### config.mk
export PLATFORM = asap7
export DESIGN_NAME = encoder_seq_ctrl
export DESIGN_NICKNAME = d
export VERILOG_FILES = /design/src/rtl/encoder_seq_ctrl_pkg.sv /design/src/rtl/encoder_seq_ctrl_word_cnt.sv /design/src/rtl/encoder_seq_ctrl.sv
export SDC_FILE = /design/constraint.sdc
export NUM_CORES = 1
export LEC_CHECK = 0
export BUFFER_PORTS_ARGS = -buffer_cell BUFx2_ASAP7_75t_R
export CAP_MARGIN = 20
export CORE_MARGIN = 3
export CORE_UTILIZATION = 50
export CORNER = BC
export DETAILED_ROUTE_END_ITERATION = 16
export PLACE_DENSITY = 0.85
export SKIP_LAST_GASP = 1
export SLEW_MARGIN = 20
export SYNTH_ARGS = -nofsm -noshare
export SYNTH_HDL_FRONTEND = slang
export SYNTH_HIERARCHICAL = 1
export SYNTH_MINIMUM_KEEP_SIZE = 0
export SYNTH_SLANG_ARGS = --single-unit
### constraint.sdc
# times in ps, capacitances in fF
create_clock -name clk -period 245 [get_ports clk]
set_input_delay 24.5 -clock clk [delete_from_list [all_inputs] [get_ports clk]]
set_output_delay 24.5 -clock clk [all_outputs]
set_load 0.5 [all_outputs]
### src/rtl/encoder_seq_ctrl_pkg.sv
// Shared encoder definitions: transfer kind codes, sequencer states and width helpers.
package encoder_seq_ctrl_pkg;

    typedef enum logic [1:0] {
        KindHeader = 2'd0,
        KindStatus = 2'd1,
        KindTag    = 2'd2,
        KindData   = 2'd3
    } kind_e;

    typedef enum logic {
        StIdle   = 1'b0,
        StActive = 1'b1
    } state_e;

    function automatic int unsigned clog2(input int unsigned value);
        int unsigned res;
        int unsigned span;
        res  = 0;
        span = 1;
        while (span < value) begin
            span = span << 1;
            res  = res + 1;
        end
        return res;
    endfunction

    // Word-index width; never narrower than one bit so single-word blocks still index.
    function automatic int unsigned cnt_width(input int unsigned nw);
        return (clog2(nw) < 1) ? 1 : clog2(nw);
    endfunction

endpackage

### src/rtl/encoder_seq_ctrl_word_cnt.sv
// Word index counter for the active transfer: clear, increment and terminal compare.
module encoder_seq_ctrl_word_cnt #(
    parameter int unsigned CW = 3
) (
    input  logic          clk,
    input  logic          syn_rst,
    input  logic          clear,
    input  logic          incr,
    input  logic [CW-1:0] max_idx,
    output logic [CW-1:0] cnt,
    output logic          at_max
);

    logic [CW-1:0] cnt_q;

    always_ff @(posedge clk) begin
        if (syn_rst || clear) begin
            cnt_q <= '0;
        end else if (incr) begin
            cnt_q <= cnt_q + CW'(1);
        end
    end

    assign cnt    = cnt_q;
    assign at_max = (cnt_q == max_idx);

endmodule

### src/rtl/encoder_seq_ctrl.sv
// Output-bus sequencer: one active transfer plus a one-entry pending request, issuing
// HEADER/STATUS/TAG/DATA word streams with back-to-back hand-over and early termination.
module encoder_seq_ctrl
    import encoder_seq_ctrl_pkg::*;
#(
    parameter int unsigned  BUS_SIZE  = 32,
    parameter int unsigned  BLCK_SIZE = 256,
    parameter int unsigned  TAG_SIZE  = 128,
    localparam int unsigned NW        = BLCK_SIZE / BUS_SIZE,
    localparam int unsigned NT        = TAG_SIZE / BUS_SIZE,
    localparam int unsigned CW        = cnt_width(NW)
) (
    input  logic          clk,
    input  logic          syn_rst,
    input  logic          req_valid,
    input  logic [1:0]    req_kind,
    input  logic [CW-1:0] req_nwm1,
    input  logic          req_last,
    output logic          req_ready,
    input  logic          unlock_dig_process,
    input  logic          ready_ext,
    input  logic          early_invalid,
    output logic          out_valid,
    output logic [1:0]    ctrl_mux_kind,
    output logic [CW-1:0] ctrl_mux_out,
    output logic          data_out_last,
    output logic          release_buffer,
    output logic          busy
);

    state_e        state_q, state_d;
    kind_e         act_kind_q, act_kind_d;
    logic [CW-1:0] act_max_q, act_max_d;
    logic          act_last_q, act_last_d;
    logic          pend_full_q, pend_full_d;
    kind_e         pend_kind_q, pend_kind_d;
    logic [CW-1:0] pend_max_q, pend_max_d;
    logic          pend_last_q, pend_last_d;
    logic          release_q, release_d;
    logic          busy_q;

    kind_e         req_kind_e;
    logic [CW-1:0] req_max;
    logic          req_fire;
    logic          word_accept;
    logic          word_final;
    logic          at_max;

    assign req_kind_e  = kind_e'(req_kind);
    assign req_ready   = ~syn_rst & ~pend_full_q & ~((req_kind_e == KindData) & ~unlock_dig_process);
    assign req_fire    = req_valid & req_ready;
    assign word_accept = out_valid & ready_ext;
    assign word_final  = word_accept & (at_max | early_invalid);

    // Requests carry their final word index so the counter compare is kind-agnostic.
    always_comb begin
        req_max = '0;
        case (req_kind_e)
            KindTag:  req_max = CW'(NT - 1);
            KindData: req_max = req_nwm1;
            default:  req_max = '0;
        endcase
    end

    encoder_seq_ctrl_word_cnt #(
        .CW(CW)
    ) u_word_cnt (
        .clk     (clk),
        .syn_rst (syn_rst),
        .clear   (word_final),
        .incr    (word_accept),
        .max_idx (act_max_q),
        .cnt     (ctrl_mux_out),
        .at_max  (at_max)
    );

    always_ff @(posedge clk) begin
        if (syn_rst) begin
            state_q     <= StIdle;
            act_kind_q  <= KindHeader;
            act_max_q   <= '0;
            act_last_q  <= 1'b0;
            pend_full_q <= 1'b0;
            pend_kind_q <= KindHeader;
            pend_max_q  <= '0;
            pend_last_q <= 1'b0;
            release_q   <= 1'b0;
            busy_q      <= 1'b0;
        end else begin
            state_q     <= state_d;
            act_kind_q  <= act_kind_d;
            act_max_q   <= act_max_d;
            act_last_q  <= act_last_d;
            pend_full_q <= pend_full_d;
            pend_kind_q <= pend_kind_d;
            pend_max_q  <= pend_max_d;
            pend_last_q <= pend_last_d;
            release_q   <= release_d;
            busy_q      <= (state_d == StActive) | pend_full_d;
        end
    end

    always_comb begin
        state_d     = state_q;
        act_kind_d  = act_kind_q;
        act_max_d   = act_max_q;
        act_last_d  = act_last_q;
        pend_full_d = pend_full_q;
        pend_kind_d = pend_kind_q;
        pend_max_d  = pend_max_q;
        pend_last_d = pend_last_q;
        release_d   = 1'b0;
        unique case (state_q)
            StIdle: begin
                if (req_fire) begin
                    state_d    = StActive;
                    act_kind_d = req_kind_e;
                    act_max_d  = req_max;
                    act_last_d = req_last;
                end
            end
            StActive: begin
                if (word_final) begin
                    release_d = (act_kind_q == KindData);
                    if (pend_full_q) begin
                        act_kind_d  = pend_kind_q;
                        act_max_d   = pend_max_q;
                        act_last_d  = pend_last_q;
                        pend_full_d = 1'b0;
                    end else if (req_fire) begin
                        act_kind_d = req_kind_e;
                        act_max_d  = req_max;
                        act_last_d = req_last;
                    end else begin
                        state_d = StIdle;
                    end
                end else if (req_fire) begin
                    pend_full_d = 1'b1;
                    pend_kind_d = req_kind_e;
                    pend_max_d  = req_max;
                    pend_last_d = req_last;
                end
            end
            default: state_d = StIdle;
        endcase
    end

    always_comb begin
        out_valid      = (state_q == StActive);
        ctrl_mux_kind  = act_kind_q;
        release_buffer = release_q;
        busy           = busy_q;
        data_out_last  = out_valid & act_last_q & (at_max | early_invalid);
    end

endmodule

### asap7_excerpts/config.mk
# From asap7/config.mk (excerpt)
# The design's config.mk overrides what is set with ?=.
export DONT_USE_CELLS          = *x1p*_ASAP7* *xp*_ASAP7*
export DONT_USE_CELLS          += SDF* ICG*
export PLACE_DENSITY ?= 0.60
export MIN_ROUTING_LAYER       ?= M2
export MIN_CLK_ROUTING_LAYER   ?= M4
export MAX_ROUTING_LAYER       ?= M7
### asap7_excerpts/tech.lef
# From asap7/lef/asap7_tech_1x_201209.lef (excerpt)
LAYER M2
  TYPE ROUTING ;
  DIRECTION HORIZONTAL ;
  WIDTH 0.018 ;
  PITCH 0.045 0.036 ;
END M2
LAYER M3
  TYPE ROUTING ;
  DIRECTION VERTICAL ;
  PITCH 0.036 ;
  WIDTH 0.018 ;
END M3
LAYER M4
  TYPE ROUTING ;
  DIRECTION HORIZONTAL ;
  PITCH 0.048 ;
  WIDTH 0.024 ;
END M4
LAYER M5
  TYPE ROUTING ;
  DIRECTION VERTICAL ;
  PITCH 0.048 ;
  WIDTH 0.024 ;
END M5
LAYER M6
  TYPE ROUTING ;
  DIRECTION HORIZONTAL ;
  PITCH 0.064 ;
  WIDTH 0.032 ;
END M6
LAYER M7
  TYPE ROUTING ;
  DIRECTION VERTICAL ;
  PITCH 0.064 ;
  WIDTH 0.032 ;
  TYPE ROUTING ;
  DIRECTION VERTICAL ;
END M7
# From asap7/lef/asap7sc7p5t_28_R_1x_220121a.lef (excerpt)
SITE asap7sc7p5t
  CLASS CORE ;
  SIZE 0.054 BY 0.270 ;
END asap7sc7p5t
### asap7_excerpts/setRC.tcl
# From asap7/setRC.tcl (excerpt)
# kohm/um and fF/um, for estimates until the routed wires are extracted.
set_layer_rc -layer M2 -resistance 4.62311E-02 -capacitance 1.84542E-01
set_layer_rc -layer M3 -resistance 3.63251E-02 -capacitance 1.53955E-01
set_layer_rc -layer M4 -resistance 2.03083E-02 -capacitance 1.89434E-01
set_layer_rc -layer M5 -resistance 1.93005E-02 -capacitance 1.71593E-01
set_layer_rc -layer M6 -resistance 1.18619E-02 -capacitance 1.76146E-01
set_layer_rc -layer M7 -resistance 1.25311E-02 -capacitance 1.47030E-01
set_wire_rc -signal -resistance 3.23151E-02 -capacitance 1.73323E-01
set_wire_rc -clock -resistance 5.13971E-02 -capacitance 1.44549E-01
### asap7_excerpts/cells.lib
/* Excerpt of the cell library that the flow read, with its values unchanged. Cells: for some kinds
   of gate, the type with the most instances after synthesis (run 1). It also covers part of the
   worst setup path after synthesis (run 1). Some of that path's arcs have their delay table, with
   only the index points near the path's slews and loads. Units and nominal conditions, the same in
   each file, are given once. Other cells, attributes and tables are omitted. */
/* asap7/lib/NLDM/asap7sc7p5t_AO_RVT_FF_nldm_211120.lib.gz */
library (asap7sc7p5t_AO_RVT_FF_nldm_211120) {
  delay_model : table_lookup;
  capacitive_load_unit (1,ff);
  leakage_power_unit : "1pW";
  time_unit : "1ps";
  voltage_unit : "1V";
  nom_temperature : 0;
  nom_voltage : 0.77;
  operating_conditions (PVT_0P77V_0C) {
    process : 1;
    temperature : 0;
    voltage : 0.77;
  }
  lu_table_template (delay_template_7x7_x1) {
    variable_1 : input_net_transition;
    variable_2 : total_output_net_capacitance;
  }
  cell (AOI21x1_ASAP7_75t_R) {
    area : 0.11664;
    pin (Y) {
      direction : output;
      function : "(!A1 * !B) + (!A2 * !B)";
      timing () {
        related_pin : "A2";
        timing_sense : negative_unate;
        timing_type : combinational;
        cell_fall (delay_template_7x7_x1) {
          index_1 ("10, 20");
          index_2 ("2.88, 5.76");
          values ( \
            "11.4528, 17.2284", \
            "13.3079, 19.2672" \
          );
        }
      }
    }
    pin (A1) {
      direction : input;
      capacitance : 1.23979;
    }
    pin (A2) {
      direction : input;
      capacitance : 1.08977;
    }
    pin (B) {
      direction : input;
      capacitance : 1.24162;
    }
  }
}
/* asap7/lib/NLDM/asap7sc7p5t_INVBUF_RVT_FF_nldm_220122.lib.gz */
library (asap7sc7p5t_INVBUF_RVT_FF_nldm_211120) {
  cell (INVx1_ASAP7_75t_R) {
    area : 0.04374;
    leakage_power () {
      value : 32.6162;
    }
    pin (Y) {
      direction : output;
      function : "!A";
    }
    pin (A) {
      direction : input;
      capacitance : 0.683716;
    }
  }
}
/* asap7/lib/NLDM/asap7sc7p5t_OA_RVT_FF_nldm_211120.lib.gz */
library (asap7sc7p5t_OA_RVT_FF_nldm_211120) {
  lu_table_template (delay_template_7x7_x1) {
    variable_1 : input_net_transition;
    variable_2 : total_output_net_capacitance;
  }
  cell (OA211x2_ASAP7_75t_R) {
    area : 0.11664;
    leakage_power () {
      value : 109.87;
    }
    pin (Y) {
      direction : output;
      function : "(A1 * B * C) + (A2 * B * C)";
    }
    pin (A1) {
      direction : input;
      capacitance : 0.541166;
    }
    pin (A2) {
      direction : input;
      capacitance : 0.570419;
    }
    pin (B) {
      direction : input;
      capacitance : 0.437017;
    }
    pin (C) {
      direction : input;
      capacitance : 0.447261;
    }
  }
  cell (OA21x2_ASAP7_75t_R) {
    area : 0.10206;
    pin (Y) {
      direction : output;
      function : "(A1 * B) + (A2 * B)";
      timing () {
        related_pin : "A2";
        timing_sense : positive_unate;
        timing_type : combinational;
        cell_rise (delay_template_7x7_x1) {
          index_1 ("5, 10");
          index_2 ("1.44, 2.88");
          values ( \
            "15.2143, 17.7537", \
            "16.5926, 19.1316" \
          );
        }
      }
    }
    pin (A1) {
      direction : input;
      capacitance : 0.618357;
    }
    pin (A2) {
      direction : input;
      capacitance : 0.64849;
    }
    pin (B) {
      direction : input;
      capacitance : 0.636321;
    }
  }
}
/* asap7/lib/NLDM/asap7sc7p5t_SIMPLE_RVT_FF_nldm_211120.lib.gz */
library (asap7sc7p5t_SIMPLE_RVT_FF_nldm_250407) {
  lu_table_template (delay_template_7x7) {
    variable_1 : input_net_transition;
    variable_2 : total_output_net_capacitance;
  }
  cell (AND2x2_ASAP7_75t_R) {
    area : 0.08748;
    pin (Y) {
      direction : output;
      function : "(A * B)";
      timing () {
        related_pin : "B";
        timing_sense : positive_unate;
        timing_type : combinational;
        cell_rise (delay_template_7x7) {
          index_1 ("20, 40, 80");
          index_2 ("1.44, 2.88");
          values ( \
            "18.674, 21.1732", \
            "22.2, 24.7497", \
            "26.787, 29.3834" \
          );
        }
      }
    }
    pin (A) {
      direction : input;
      capacitance : 0.565527;
    }
    pin (B) {
      direction : input;
      capacitance : 0.577011;
    }
  }
  cell (NAND2x1_ASAP7_75t_R) {
    area : 0.08748;
    cell_leakage_power : 73.0228;
    leakage_power () {
      value : 73.0228;
    }
    pin (Y) {
      direction : output;
      function : "(!A) + (!B)";
    }
    pin (A) {
      direction : input;
      capacitance : 1.07898;
    }
    pin (B) {
      direction : input;
      capacitance : 1.08055;
    }
  }
  cell (NAND3x1_ASAP7_75t_R) {
    area : 0.16038;
    pin (Y) {
      direction : output;
      function : "(!A) + (!B) + (!C)";
      timing () {
        related_pin : "C";
        timing_sense : negative_unate;
        timing_type : combinational;
        cell_rise (delay_template_7x7) {
          index_1 ("10, 20, 40");
          index_2 ("5.76, 11.52");
          values ( \
            "26.3416, 41.675", \
            "29.7872, 45.1398", \
            "36.8085, 52.1741" \
          );
        }
      }
    }
    pin (A) {
      direction : input;
      capacitance : 1.42068;
    }
    pin (B) {
      direction : input;
      capacitance : 1.38196;
    }
    pin (C) {
      direction : input;
      capacitance : 1.33341;
    }
  }
  cell (OR2x2_ASAP7_75t_R) {
    area : 0.08748;
    pin (Y) {
      direction : output;
      function : "(A) + (B)";
      timing () {
        related_pin : "A";
        timing_sense : positive_unate;
        timing_type : combinational;
        cell_rise (delay_template_7x7) {
          index_1 ("5, 10");
          index_2 ("2.88, 5.76");
          values ( \
            "16.639, 20.7911", \
            "18.1936, 22.3534" \
          );
        }
      }
    }
    pin (A) {
      direction : input;
      capacitance : 0.574119;
    }
    pin (B) {
      direction : input;
      capacitance : 0.572042;
    }
  }
  cell (XOR2x2_ASAP7_75t_R) {
    area : 0.16038;
    pin (Y) {
      direction : output;
      function : "(A * !B) + (!A * B)";
      timing () {
        related_pin : "A";
        timing_sense : non_unate;
        timing_type : combinational;
        cell_rise (delay_template_7x7) {
          index_1 ("20, 40");
          index_2 ("1.44, 2.88");
          values ( \
            "27.5547, 30.1879", \
            "31.3886, 34.001" \
          );
        }
      }
    }
    pin (A) {
      direction : input;
      capacitance : 0.995826;
    }
    pin (B) {
      direction : input;
      capacitance : 1.08174;
    }
  }
}
/* asap7/lib/NLDM/asap7sc7p5t_SEQ_RVT_FF_nldm_220123.lib */
library (asap7sc7p5t_SEQ_RVT_FF_nldm_220123) {
  cell (DFFHQNx1_ASAP7_75t_R) {
    area : 0.2916;
    leakage_power () {
      value : 150.698;
    }
    pin (QN) {
      direction : output;
      function : "IQN";
    }
    pin (CLK) {
      direction : input;
      capacitance : 0.52201;
    }
    pin (D) {
      direction : input;
      capacitance : 0.62135;
    }
    ff (IQN,IQNN) {
      clocked_on : "CLK";
      next_state : "!D";
    }
  }
}
======== After elaboration in Yosys (flattened, before gate mapping) ========
Index checks and enable logic that the tools add are counted.
word-level totals
  bits in registers ....................... 19
  input bits .............................. 12
cells by class
  bitwise gates (word level) .............. 16
  multiplexer cells ....................... 20
  eq/ne operators ......................... 5
  add/subtract/negate cells ............... 1
  reductions and logical operators ........ 3
operators with widths
  kind                                           count
  case mux 3 bit (2 select lines)                2
  2-to-1 mux 1 bit                               9
  2-to-1 mux 3 bit                               3
  AND 1 bit                                      8
  == test 2 bit, second input constant           3
  2-to-1 mux 2 bit                               3
  inverter 1 bit                                 6
  case mux 1 bit (2 select lines)                2
  case mux 2 bit (2 select lines)                1
  adder 3 x 1 -> 3 bit, second input constant    1
  == test 3 bit                                  1
  AND reduction 3 bit                            1
  OR reduction 3 bit                             1
  != test 2 x 1 -> 1 bit, second input constant  1
  bitwise OR 1 bit                               2
  logical OR 1 bit                               1

======== Logic depth before layout (Yosys ltp) ========
Gate-level depths: netlist (run 1).
  depth in word-level cells ............... 10
  depth in mapped cells ................... 8
  mapped depth without buffers ............ 8

======== By module ========
Netlist (run 1), hierarchy kept.
modules (own cells, without submodules)
  module                     area an instance (µm²)  cells each  sequential area each (µm²)  times used
  encoder_seq_ctrl           11.985                  97          4.666                       1
  encoder_seq_ctrl_word_cnt  2.829                   21          0.875                       1

======== Least setup slack after synthesis (run 1) ========
No wires, ideal clock.
  path type ............................... flip-flop to flip-flop
  start ................................... register u_word_cnt.cnt_q[0] (netlist: u_word_cnt/cnt[0])
  end ..................................... register pend_kind_q[1]
  setup time .............................. 15.0 ps
  period minus slack after synthesis ...... 206.1 ps
  slack ................................... 38.9 ps
  arrival ................................. 191.0 ps
  stages on the path, launching flop included .. 8
  cells stage by stage .................... DFFHQNx1 -> XOR2x2 -> AND3x1 -> OR2x2 -> AOI21x1 -> NAND3x1 -> AND2x2 -> OA21x2
on the way
  longest elaborated chain between the ends .. 5
RTL lines
  item                                  line                             source
  from (decl)                           encoder_seq_ctrl_word_cnt.sv:14  logic [CW-1:0] cnt_q;
  from (signal assigned)                encoder_seq_ctrl_word_cnt.sv:20  cnt_q <= cnt_q + CW'(1);
  == test 3 bit                         encoder_seq_ctrl_word_cnt.sv:25  assign at_max = (cnt_q == max_idx);
  net at_max                            encoder_seq_ctrl.sv:47           logic at_max;
  bitwise OR 1 bit                      encoder_seq_ctrl.sv:53           assign word_final = word_accept & (at_max | early_invalid);
  AND 1 bit                             encoder_seq_ctrl.sv:53
  inverter 1 bit (no source line)       -
  AND reduction 3 bit (no source line)  -
  to (signal assigned)                  encoder_seq_ctrl.sv:84           pend_kind_q <= KindHeader;
  to (signal assigned)                  encoder_seq_ctrl.sv:95           pend_kind_q <= pend_kind_d;
  to (decl)                             encoder_seq_ctrl.sv:36           kind_e pend_kind_q, pend_kind_d;
The timed path passes the listed nets, and every way through them passes these cells.
A chain may end at the register's enable or synchronous reset.

======== Worst setup path after layout (run 1) ========
Ends and elaborated chain as after synthesis.

======== Cells and area after synthesis (run 1), for the excerpt's cell types ========
cells by type
  cell type                      count  area (µm²)
  INVx1                          20     0.875
  DFFHQNx1                       19     5.540
  NAND2x1                        10     0.875
  OA211x2                        8      0.933
  OA21x2                         7      0.714
  AND2x2                         4      0.350
  XOR2x2                         3      0.481
  AOI21x1                        3      0.350
  NAND3x1                        1      0.160
  OR2x2                          1      0.087
  types not in the excerpt (19)  42     4.447
  all cells                      118    14.813

======== Cell delays on the worst setup path before layout (run 1) ========
No wires, ideal clock.
launch
  path type ............................... flip-flop to flip-flop
  clock arrival at the launching flip-flop .. 0.0 ps
arc by arc
  cell type  arc      edges       input transition (ps)  load (fF)  cell delay (ps)
  DFFHQNx1   CLK->QN  rise->rise  0.0                    5.16       48.2
  XOR2x2     A->Y     rise->rise  38.6                   0.65       29.7
  AND3x1     C->Y     rise->rise  7.1                    0.56       16.8
  OR2x2      A->Y     rise->rise  8.2                    3.01       17.8
  AOI21x1    A2->Y    rise->fall  12.4                   3.17       12.5
  NAND3x1    C->Y     fall->rise  19.1                   6.00       30.1
  AND2x2     B->Y     rise->rise  46.4                   0.65       21.5
  OA21x2     A2->Y    rise->rise  7.2                    0.62       14.4
at the end point
  arrival ................................. 191.0 ps
  required time ........................... 230.0 ps
  slack ................................... 38.9 ps

==> results_dict.tcl, run 1 <==
set metrics [dict create \
    p_switching_mw 0.0602 \
    die_w_um 11.4 \
    hold_path_class "input pin to flop" \
    grt_pass1_wl_um 464 \
    place_area_um2 16.9 \
    final_nets 151 \
    period_needed_ps 213 \
    clkPwrFrac_pct 25.3 \
    num_rows 19 \
    ctsResizeCount 0 \
    grt_max_degree 14 \
    tns_ps 0 \
    cts_root_buffer "BUFx2" \
    maxSlewHeadroom_pct 83.5 \
    initial_core_util_pct 53.5 \
    ys_ff_latch 19 \
    core-area_um2 27.7 \
    place.port_buffers 21 \
    rr_worst_depth 7 \
    layout-drive-gt1-share_pct 43.5 \
    hold_path_startpoint "syn_rst" \
    avgSynthCellArea_um2 0.126 \
    swShare_pct 26.6 \
    drtPass1Iterations 2 \
    final.setup_skew_ps 2.72 \
    clk_path_buf_depth 2 \
    grtUsageTotal_pct 2.72 \
    r2r-end "pend_kind_q[1]" \
    drt_wl_total_um 299 \
    postCtsSetupRepairBufs 0 \
    final_cell_mix "BUFx2, INVx1, DFFHQNx1" \
    p_seq_share_pct 55.6 \
    io_pins 22 \
    tightest_slew_ps 52.8 \
    final_common_cell "BUFx2" \
    hold_viol 0 \
    drc 0 \
    cts_inserted_buffers 3 \
    dp_hpwl_um 248 \
    crit_fanout 7 \
    power_leakage_nw 10.7 \
    min_path_cells 2 \
    cts_hold_buf 0 \
    netlist_area_um2 14.8 \
    netlist.area_leader.share_pct 37.4 \
    end_kind "flop" \
    cp.arrival_ps 240 \
    holdPathEnd "pend_max_q[0]" \
    ant_nets 0 \
    ir_drop_v 0.00563 \
    powerDensity_nw_per_um2 13200 \
    criticalPathCategory "flop to flop" \
    vias 1058 \
    fmax_mhz 4690 \
    htreeDepth 1 \
    grt_pass1_vias 1010 \
    final_area_um2 17.2 \
    clk_latency_ps 34 \
    synth_warnings 33 \
    p_int_mw 0.166 \
    die_h_um 11.4 \
    yosysSeqAreaShare_pct 37.4 \
    drt-initial-drc-count 25 \
    slew_viol_final 0 \
    postSynthCellCount 118 \
    regToRegSetupSlack_ps 32 \
    r2r_start "u_word_cnt/cnt[0]" \
    grt_overflow_total 0 \
    ys_types 29 \
    combinationalPowerShare_pct 19.0 \
    cp-start-kind "flop" \
    cts.sinks 19 \
    syn_nets 130 \
    yosys-top-cells-area "DFFHQNx1, OA211x2, INVx1" \
    via_per_inst 6.01 \
    cts_tree "done" \
    gp_congestion 0.482 \
    fp.dieArea_um2 131 \
    syn_to_final_growth_pct 16.2 \
    maxCapViolCount 0 \
    outcome "finished clean" \
    diodes 0 \
    wl_per_cell_um 1.70 \
    clk_pin_slew_worst_paths_ps 24 \
    yosysTopAreaCell "DFFHQNx1" \
    finalSetupViolations 0 \
    fin_crit_sh_pct 87.1 \
    rsz0062_at_grt "false" \
    cp.required_ps 272 \
]
-- worst max path at each step --
stage,depth (start not counted),end,startpoint,slack (ps)
CTS,7,pend_kind_q[1],u_word_cnt/cnt[0],32
floorplan,7,pend_kind_q[1],u_word_cnt/cnt[0],39
global route,7,pend_kind_q[1],u_word_cnt/cnt[0],27
detailed placement,7,pend_kind_q[1],u_word_cnt/cnt[0],30
global placement,7,pend_kind_q[1],u_word_cnt/cnt[0],33
finish,7,pend_kind_q[1],u_word_cnt/cnt[0],32
-- cell type report --
type                            count  area [µm²]
Clock buffer                        4       0.292
Fill cell                         139        10.5
Inverter                           23        1.12
Multi-Input combinational cell     71        7.63
Sequential cell                    19        5.54
Tap cell                           38        1.11
Timing Repair Buffer               21        1.53
-- power by group through the flow --
stage	registers [mW]	logic, mW	clock network (mW)
after floorplan	0.130	0.0360	0
after global placement	0.131	0.0427	0
after CTS	0.126	0.0434	0.0583
after global routing	0.126	0.0452	0.0612
after detailed placement	0.131	0.0432	0
final	0.126	0.0431	0.0574
-- worst max-delay path, cell delays in order, from the launching register on --
cell	delay, ps
DFFHQNx1	55
XOR2x2	30
AND3x1	17
OR2x2	18
AOI21x1	13
NAND3x1	34
AND2x2	22
OA21x2	15
-- cell families after synthesis --
| kind of cell | synth area share, % |
|---|---|
| DFF | 37.4 |
| AOI/OAI and AO/OA | 24.7 |
| buffers and inverters | 11.1 |
| and+or+nand+nor | 22.4 |
| xor gates and xnor gates | 4.33 |
-- state kept, by name (all words and copies together), names as in the netlist --
name	cells
act_last_q	1
act_max_q	3
busy	1
ctrl_mux_kind	2
out_valid	1
pend_full_q	1
pend_kind_q	2
pend_last_q	1
pend_max_q	3
release_buffer	1
u_word_cnt/cnt	3
-- through the flow --
step                instances  setup WS [ps]  hold slack [ps]  total power, mW  utilization, %
floorplan                 118           38.9             32.2            0.166               -
global placement          172           33.1             40.5            0.174            61.1
global route              176           26.7             5.52            0.233            62.2
finish                    176           31.6             5.82            0.227            62.2
detailed placement        172           30.1             40.9            0.174            61.1
CTS                       176           31.8             5.65            0.228            62.2
-- metal layers --
metal | up-vias | routed length (µm) | GRT usage [%]
M7 | - | 0 | 0
M5 | 0 | 20 | 1.20
M6 | 0 | 0 | 0
M4 | 18 | 35 | 1.96
M1 | 434 | - | -
M3 | 59 | 138 | 4.97
M2 | 547 | 103 | 5.27
-- synth_stat cells (all sizes together) --
| master | number |
|---|---|
| AO32 | 4 |
| OR4 | 1 |
| AND2 | 4 |
| BUF | 5 |
| OAI21 | 1 |
| OA211 | 8 |
| XOR2 | 3 |
| NAND2 | 11 |
| NOR2 | 4 |
| DFFHQN | 19 |
| AO21 | 10 |
| AOI211 | 1 |
| OR3 | 2 |
| NAND3 | 1 |
| OA21 | 7 |
| OR2 | 1 |
| AOI21 | 3 |
| AND4 | 2 |
| AND5 | 1 |
| INV | 23 |
| XNOR2 | 1 |
| AND3 | 6 |
Note: power is estimated with default switching activity, not from simulation.
==> inputs of run 2 (changes only) <==
--- a/config.mk
+++ b/config.mk
@@ -7,11 +7,15 @@
 export LEC_CHECK = 0
 export BUFFER_PORTS_ARGS = -buffer_cell BUFx2_ASAP7_75t_R
 export CAP_MARGIN = 20
+export CELL_PAD_IN_SITES_DETAIL_PLACEMENT = 1
+export CELL_PAD_IN_SITES_GLOBAL_PLACEMENT = 1
 export CORE_MARGIN = 3
-export CORE_UTILIZATION = 50
+export CORE_UTILIZATION = 42
 export CORNER = BC
 export DETAILED_ROUTE_END_ITERATION = 16
-export PLACE_DENSITY = 0.85
+export GPL_TIMING_DRIVEN = 0
+export MAX_ROUTING_LAYER = M5
+export PLACE_DENSITY = 0.9
 export SKIP_LAST_GASP = 1
 export SLEW_MARGIN = 20
 export SYNTH_ARGS = -nofsm -noshare
==> run 2 against run 1 <==
Power rose by 13%. Global-route usage grew 1.1 points. Critical path type unchanged. Register-to-register slack got worse by 3 ps. Highest routed layer unchanged. First-iteration DRC count fell by 28%. Worst setup slack worse by 3.4 ps. Critical endpoint unchanged.
==> results_dict.tcl, run 2 (synthesized netlist as in run 1, its figures left out) <==
set metrics [dict create \
    fmax_mhz 4610 \
    r2r-end "pend_kind_q[1]" \
    powerDensity_nw_per_um2 14200 \
    drt_wl_total_um 330 \
    cts_root_buffer "BUFx2" \
    cts.sinks 19 \
    cp-start-kind "flop" \
    place_inst 180 \
    cp.required_ps 272 \
    drt-initial-drc-count 18 \
    hold_path_class "input pin to flop" \
    holdPathEnd "pend_last_q" \
    ant_nets 0 \
    layout-drive-gt1-share_pct 45.1 \
    maxSlewHeadroom_pct 83.1 \
    power_leakage_nw 11.3 \
    num-fill-cells 228 \
    cts_tree "done" \
    fin_util_pct 53.8 \
    cts_inserted_buffers 3 \
    place.port_buffers 20 \
    rsz0062_at_grt "false" \
    regToRegSetupSlack_ps 28 \
    diodes 0 \
    finalSetupViolations 0 \
    clk_latency_ps 34 \
    min_path_cells 2 \
    hold_path_startpoint "req_last" \
    io_pins 22 \
    cp.arrival_ps 244 \
    tightest_slew_ps 54.0 \
    postCtsSetupRepairBufs 0 \
    grt_overflow_total 0 \
    final_common_cell "BUFx2" \
    maxCapViolCount 0 \
    grt_pass1_vias 1121 \
    end_kind "flop" \
    multi_input_area_um2 7.63 \
    place_area_um2 17.5 \
    final.setup_skew_ps 2.71 \
    wl_per_cell_um 1.79 \
    die_w_um 11.9 \
    hold_viol 0 \
    period_needed_ps 217 \
    dp_hpwl_um 278 \
    crit_path_cell_trace "XOR2x2, AND3x1, OR2x2, AOI21x1, NAND3x1, AND2x2, OA21x2" \
    r2r_start "u_word_cnt/cnt[0]" \
    drtPass1Iterations 2 \
    core-area_um2 33.4 \
    final_area_um2 17.9 \
    grt_pass1_wl_um 520 \
    initial_core_util_pct 44.4 \
    grtUsageTotal_pct 3.79 \
    drc 0 \
    slew_viol_final 0 \
    grt_max_degree 12 \
    ctsResizeCount 0 \
    vias 1078 \
    via_per_inst 5.86 \
    die_h_um 11.9 \
    slowest_stage "DFFHQNx1" \
    dp_slack_ps 27.6 \
    clk_pin_slew_worst_paths_ps 26 \
    fp.dieArea_um2 143 \
    total_power_mw 0.255 \
    tns_ps 0 \
    fin_cells 184 \
    syn_to_final_growth_pct 21.2 \
    cts_hold_buf 0 \
    fin_crit_sh_pct 88.5 \
    seq_area_um2 5.54 \
    criticalPathCategory "flop to flop" \
    htreeDepth 1 \
    hold_slack_ps 9.57 \
    clk_path_buf_depth 2 \
    final_nets 155 \
    gp_congestion 0.464 \
    rr_worst_depth 7 \
    outcome "finished clean" \
    slowest_delay_ps 56 \
    crit_fanout 7 \
    final_cell_mix "BUFx2, INVx1, DFFHQNx1" \
    fin_ws_ps 28.2 \
    num_rows 21 \
    ir_drop_v 0.00575 \
]
run 2: cell types whose count changed in the layout (fill, tap and decap cells not counted), sizes merged:
cell / delta
BUF: +4
run 2: how the worst max path moves through the flow:
stage	from	cells past startpoint	end
final	u_word_cnt/cnt[0]	7	pend_kind_q[1]
after global routing	u_word_cnt/cnt[0]	7	pend_kind_q[1]
after CTS	u_word_cnt/cnt[0]	7	pend_kind_q[1]
after detailed placement	u_word_cnt/cnt[0]	7	pend_kind_q[1]
after global placement	u_word_cnt/cnt[0]	7	pend_kind_q[1]
after floorplan	u_word_cnt/cnt[0]	7	pend_kind_q[1]
run 2: layout make-up:
| class | count | area share, % |
|---|---|---|
| Clock buffer | 4 | 2.52 |
| Inverter | 23 | 6.26 |
| Tap cell | 42 | 6.82 |
| Multi-Input combinational cell | 71 | 42.5 |
| Sequential cell | 19 | 30.9 |
| Timing Repair Buffer | 20 | 8.12 |
| Buffer | 5 | 2.92 |
run 2: per-layer routing:
layer / routed length (µm) / vias to the layer above / share of wire [%] / GRT usage, %
M7: 0 / - / 0 / -
M4: 20 / 23 / 6.1 / 1.06
M1: - / 442 / - / -
M5: 40 / 0 / 12 / 1.97
M6: 0 / 0 / 0 / -
M2: 115 / 564 / 35 / 5.26
M3: 154 / 49 / 47 / 5.91
run 2: where the power goes:
group / internal [mW] / total [mW] / switching, mW
Clock: 0.0442 / 0.0826 / 0.0384
Combinational: 0.0245 / 0.0475 / 0.0229
Sequential: 0.123 / 0.125 / 0.00282
run 2: critical path, delay by kind of cell (launching register included):
kind,cells,cell delay (ps)
simple gates,4,93
xor+xnor,1,30
flops,1,56
compound gates,2,29
==> inputs of run 3 (changes only) <==
--- a/config.mk
+++ b/config.mk
@@ -5,6 +5,7 @@
 export SDC_FILE = /design/constraint.sdc
 export NUM_CORES = 1
 export LEC_CHECK = 0
+export ABC_CLOCK_PERIOD_IN_PS = 245
 export BUFFER_PORTS_ARGS = -buffer_cell BUFx2_ASAP7_75t_R
 export CAP_MARGIN = 20
 export CELL_PAD_IN_SITES_DETAIL_PLACEMENT = 1
@@ -12,10 +13,12 @@
 export CORE_MARGIN = 3
 export CORE_UTILIZATION = 42
 export CORNER = BC
+export CTS_CLUSTER_SIZE = 40
 export DETAILED_ROUTE_END_ITERATION = 16
 export GPL_TIMING_DRIVEN = 0
 export MAX_ROUTING_LAYER = M5
 export PLACE_DENSITY = 0.9
+export RECOVER_POWER = 100
 export SKIP_LAST_GASP = 1
 export SLEW_MARGIN = 20
 export SYNTH_ARGS = -nofsm -noshare
==> run 3 against run 2 <==
Power down 0.63%. Die area unchanged. Core utilization is 0.44 points lower. Worst setup slack improved by 0.12 ps. Global-route usage did not move. First-iteration DRC count is 28% higher. Critical path depth did not move. Clock power about the same. Combinational power shrank 3%. Clock-buffer cell count did not move. Sequential power about the same. Highest routed layer unchanged. Sequential share of layout area increased by 0.25 points.
==> results_dict.tcl, run 3 (synthesized netlist as in run 1, its figures left out) <==
set metrics [dict create \
    gp_congestion 0.464 \
    crit_family "simple AND/OR/NAND/NOR gates" \
    final_cell_mix "BUFx2, INVx1, DFFHQNx1" \
    ctsResizeCount 0 \
    hold_viol 0 \
    grtUsageTotal_pct 3.79 \
    crit_path_cell_trace "XOR2x2, AND3x1, OR2x2, AOI21x1, NAND3x1, AND2x2, OA21x2" \
    maxCapViolCount 0 \
    diodes 0 \
    place.port_buffers 20 \
    grt_pass1_vias 1121 \
    slowest_delay_ps 56 \
    drc 0 \
    maxSlewHeadroom_pct 83.3 \
    finalSetupViolations 0 \
    tightest_slew_ps 53.4 \
    syn_to_final_growth_pct 20.2 \
    power_leakage_nw 11.1 \
    ant_nets 0 \
    slowest_stage "DFFHQNx1" \
    clk_latency_ps 34 \
    ir_drop_v 0.00574 \
    powerDensity_nw_per_um2 14300 \
    tns_ps 0 \
    cp.required_ps 272 \
    die_w_um 11.9 \
    via_per_inst 5.79 \
    drt-initial-drc-count 23 \
    fmax_mhz 4610 \
    grt_pass1_wl_um 520 \
    cts_tree "done" \
    cp.buffers_inverters 0 \
    final.setup_skew_ps 2.85 \
    fin_util_pct 53.3 \
    crit_fanout 7 \
    cts.sinks 19 \
    clk_path_buf_depth 2 \
    slew_viol_final 0 \
    vias 1065 \
    cts_root_buffer "BUFx2" \
    clk_pin_slew_worst_paths_ps 26 \
    dp_hpwl_um 278 \
    outcome "finished clean" \
    grt_max_degree 12 \
    fin_crit_sh_pct 88.5 \
    criticalPathCategory "flop to flop" \
    drt_wl_total_um 330 \
    layout-drive-gt1-share_pct 44.4 \
    period_needed_ps 217 \
    cp-start-kind "flop" \
    postCtsSetupRepairBufs 0 \
    fp.dieArea_um2 143 \
    end_kind "flop" \
    wl_per_cell_um 1.79 \
    min_path_cells 2 \
    num_rows 21 \
    hold_path_class "input pin to flop" \
    cts_hold_buf 0 \
    drtPass1Iterations 2 \
    grt_overflow_total 0 \
    cp.depth 7 \
    die_h_um 11.9 \
    core-area_um2 33.4 \
    htreeDepth 1 \
    initial_core_util_pct 44.4 \
    cts_inserted_buffers 3 \
    io_pins 22 \
    rsz0062_at_grt "false" \
    rr_worst_depth 7 \
    final_common_cell "BUFx2" \
    cp.arrival_ps 244 \
    final_nets 155 \
]
-- run 3: cell count changes in the layout (fill, tap and decap cells not counted) --
cell / delta
BUFx2: +2
BUFx3: -1
BUFx6f: -1
NAND2x1: +1
NAND2x2: -1
-- run 3: cell type report --
cell class | count | area (µm²)
tap | 42 | 1.22
multi-input combinational | 71 | 7.57
sequential | 19 | 5.54
buffer | 5 | 0.437
timing repair buffer | 20 | 1.46
clock buffer | 4 | 0.452
fill | 227 | 15.6
inverter | 23 | 1.12
-- run 3: final timing paths --
| kind | startpoint | slack (ps) | endpoint |
|---|---|---|---|
| max reg2reg | u_word_cnt/cnt[0] | 28 | pend_kind_q[1] |
| min | req_last | 10 | pend_last_q |
| min reg2reg | ctrl_mux_kind[1] | 41 | release_buffer |
| max | u_word_cnt/cnt[0] | 28 | pend_kind_q[1] |
-- run 3: through the flow --
| stage | cell area [µm²] | setup slack [ps] | total power [mW] | instances | hold WS [ps] |
|---|---|---|---|---|---|
| floorplan | 14.8 | 38.9 | 0.166 | 118 | 32.2 |
| detailed placement | 17.5 | 27.6 | 0.178 | 180 | 40.6 |
| finish | 17.8 | 28.3 | 0.254 | 184 | 9.74 |
| CTS | 17.9 | 28.6 | 0.256 | 184 | 9.51 |
| global route | 17.8 | 21.6 | 0.261 | 184 | 8.43 |
| global placement | 17.5 | 30.8 | 0.177 | 180 | 40.7 |
-- run 3: layer usage --
layer | vias up | global-route usage, % | routed length (µm)
M2 | 564 | 5.26 | 115
M6 | 0 | - | 0
M1 | 442 | - | -
M7 | - | - | 0
M3 | 38 | 5.91 | 157
M5 | 0 | 1.97 | 38
M4 | 21 | 1.06 | 18
-- run 3: report_power, final --
part	switching, mW	internal (mW)
sequential	0.00281	0.123
clock	0.0381	0.0442
combinational	0.0225	0.0236
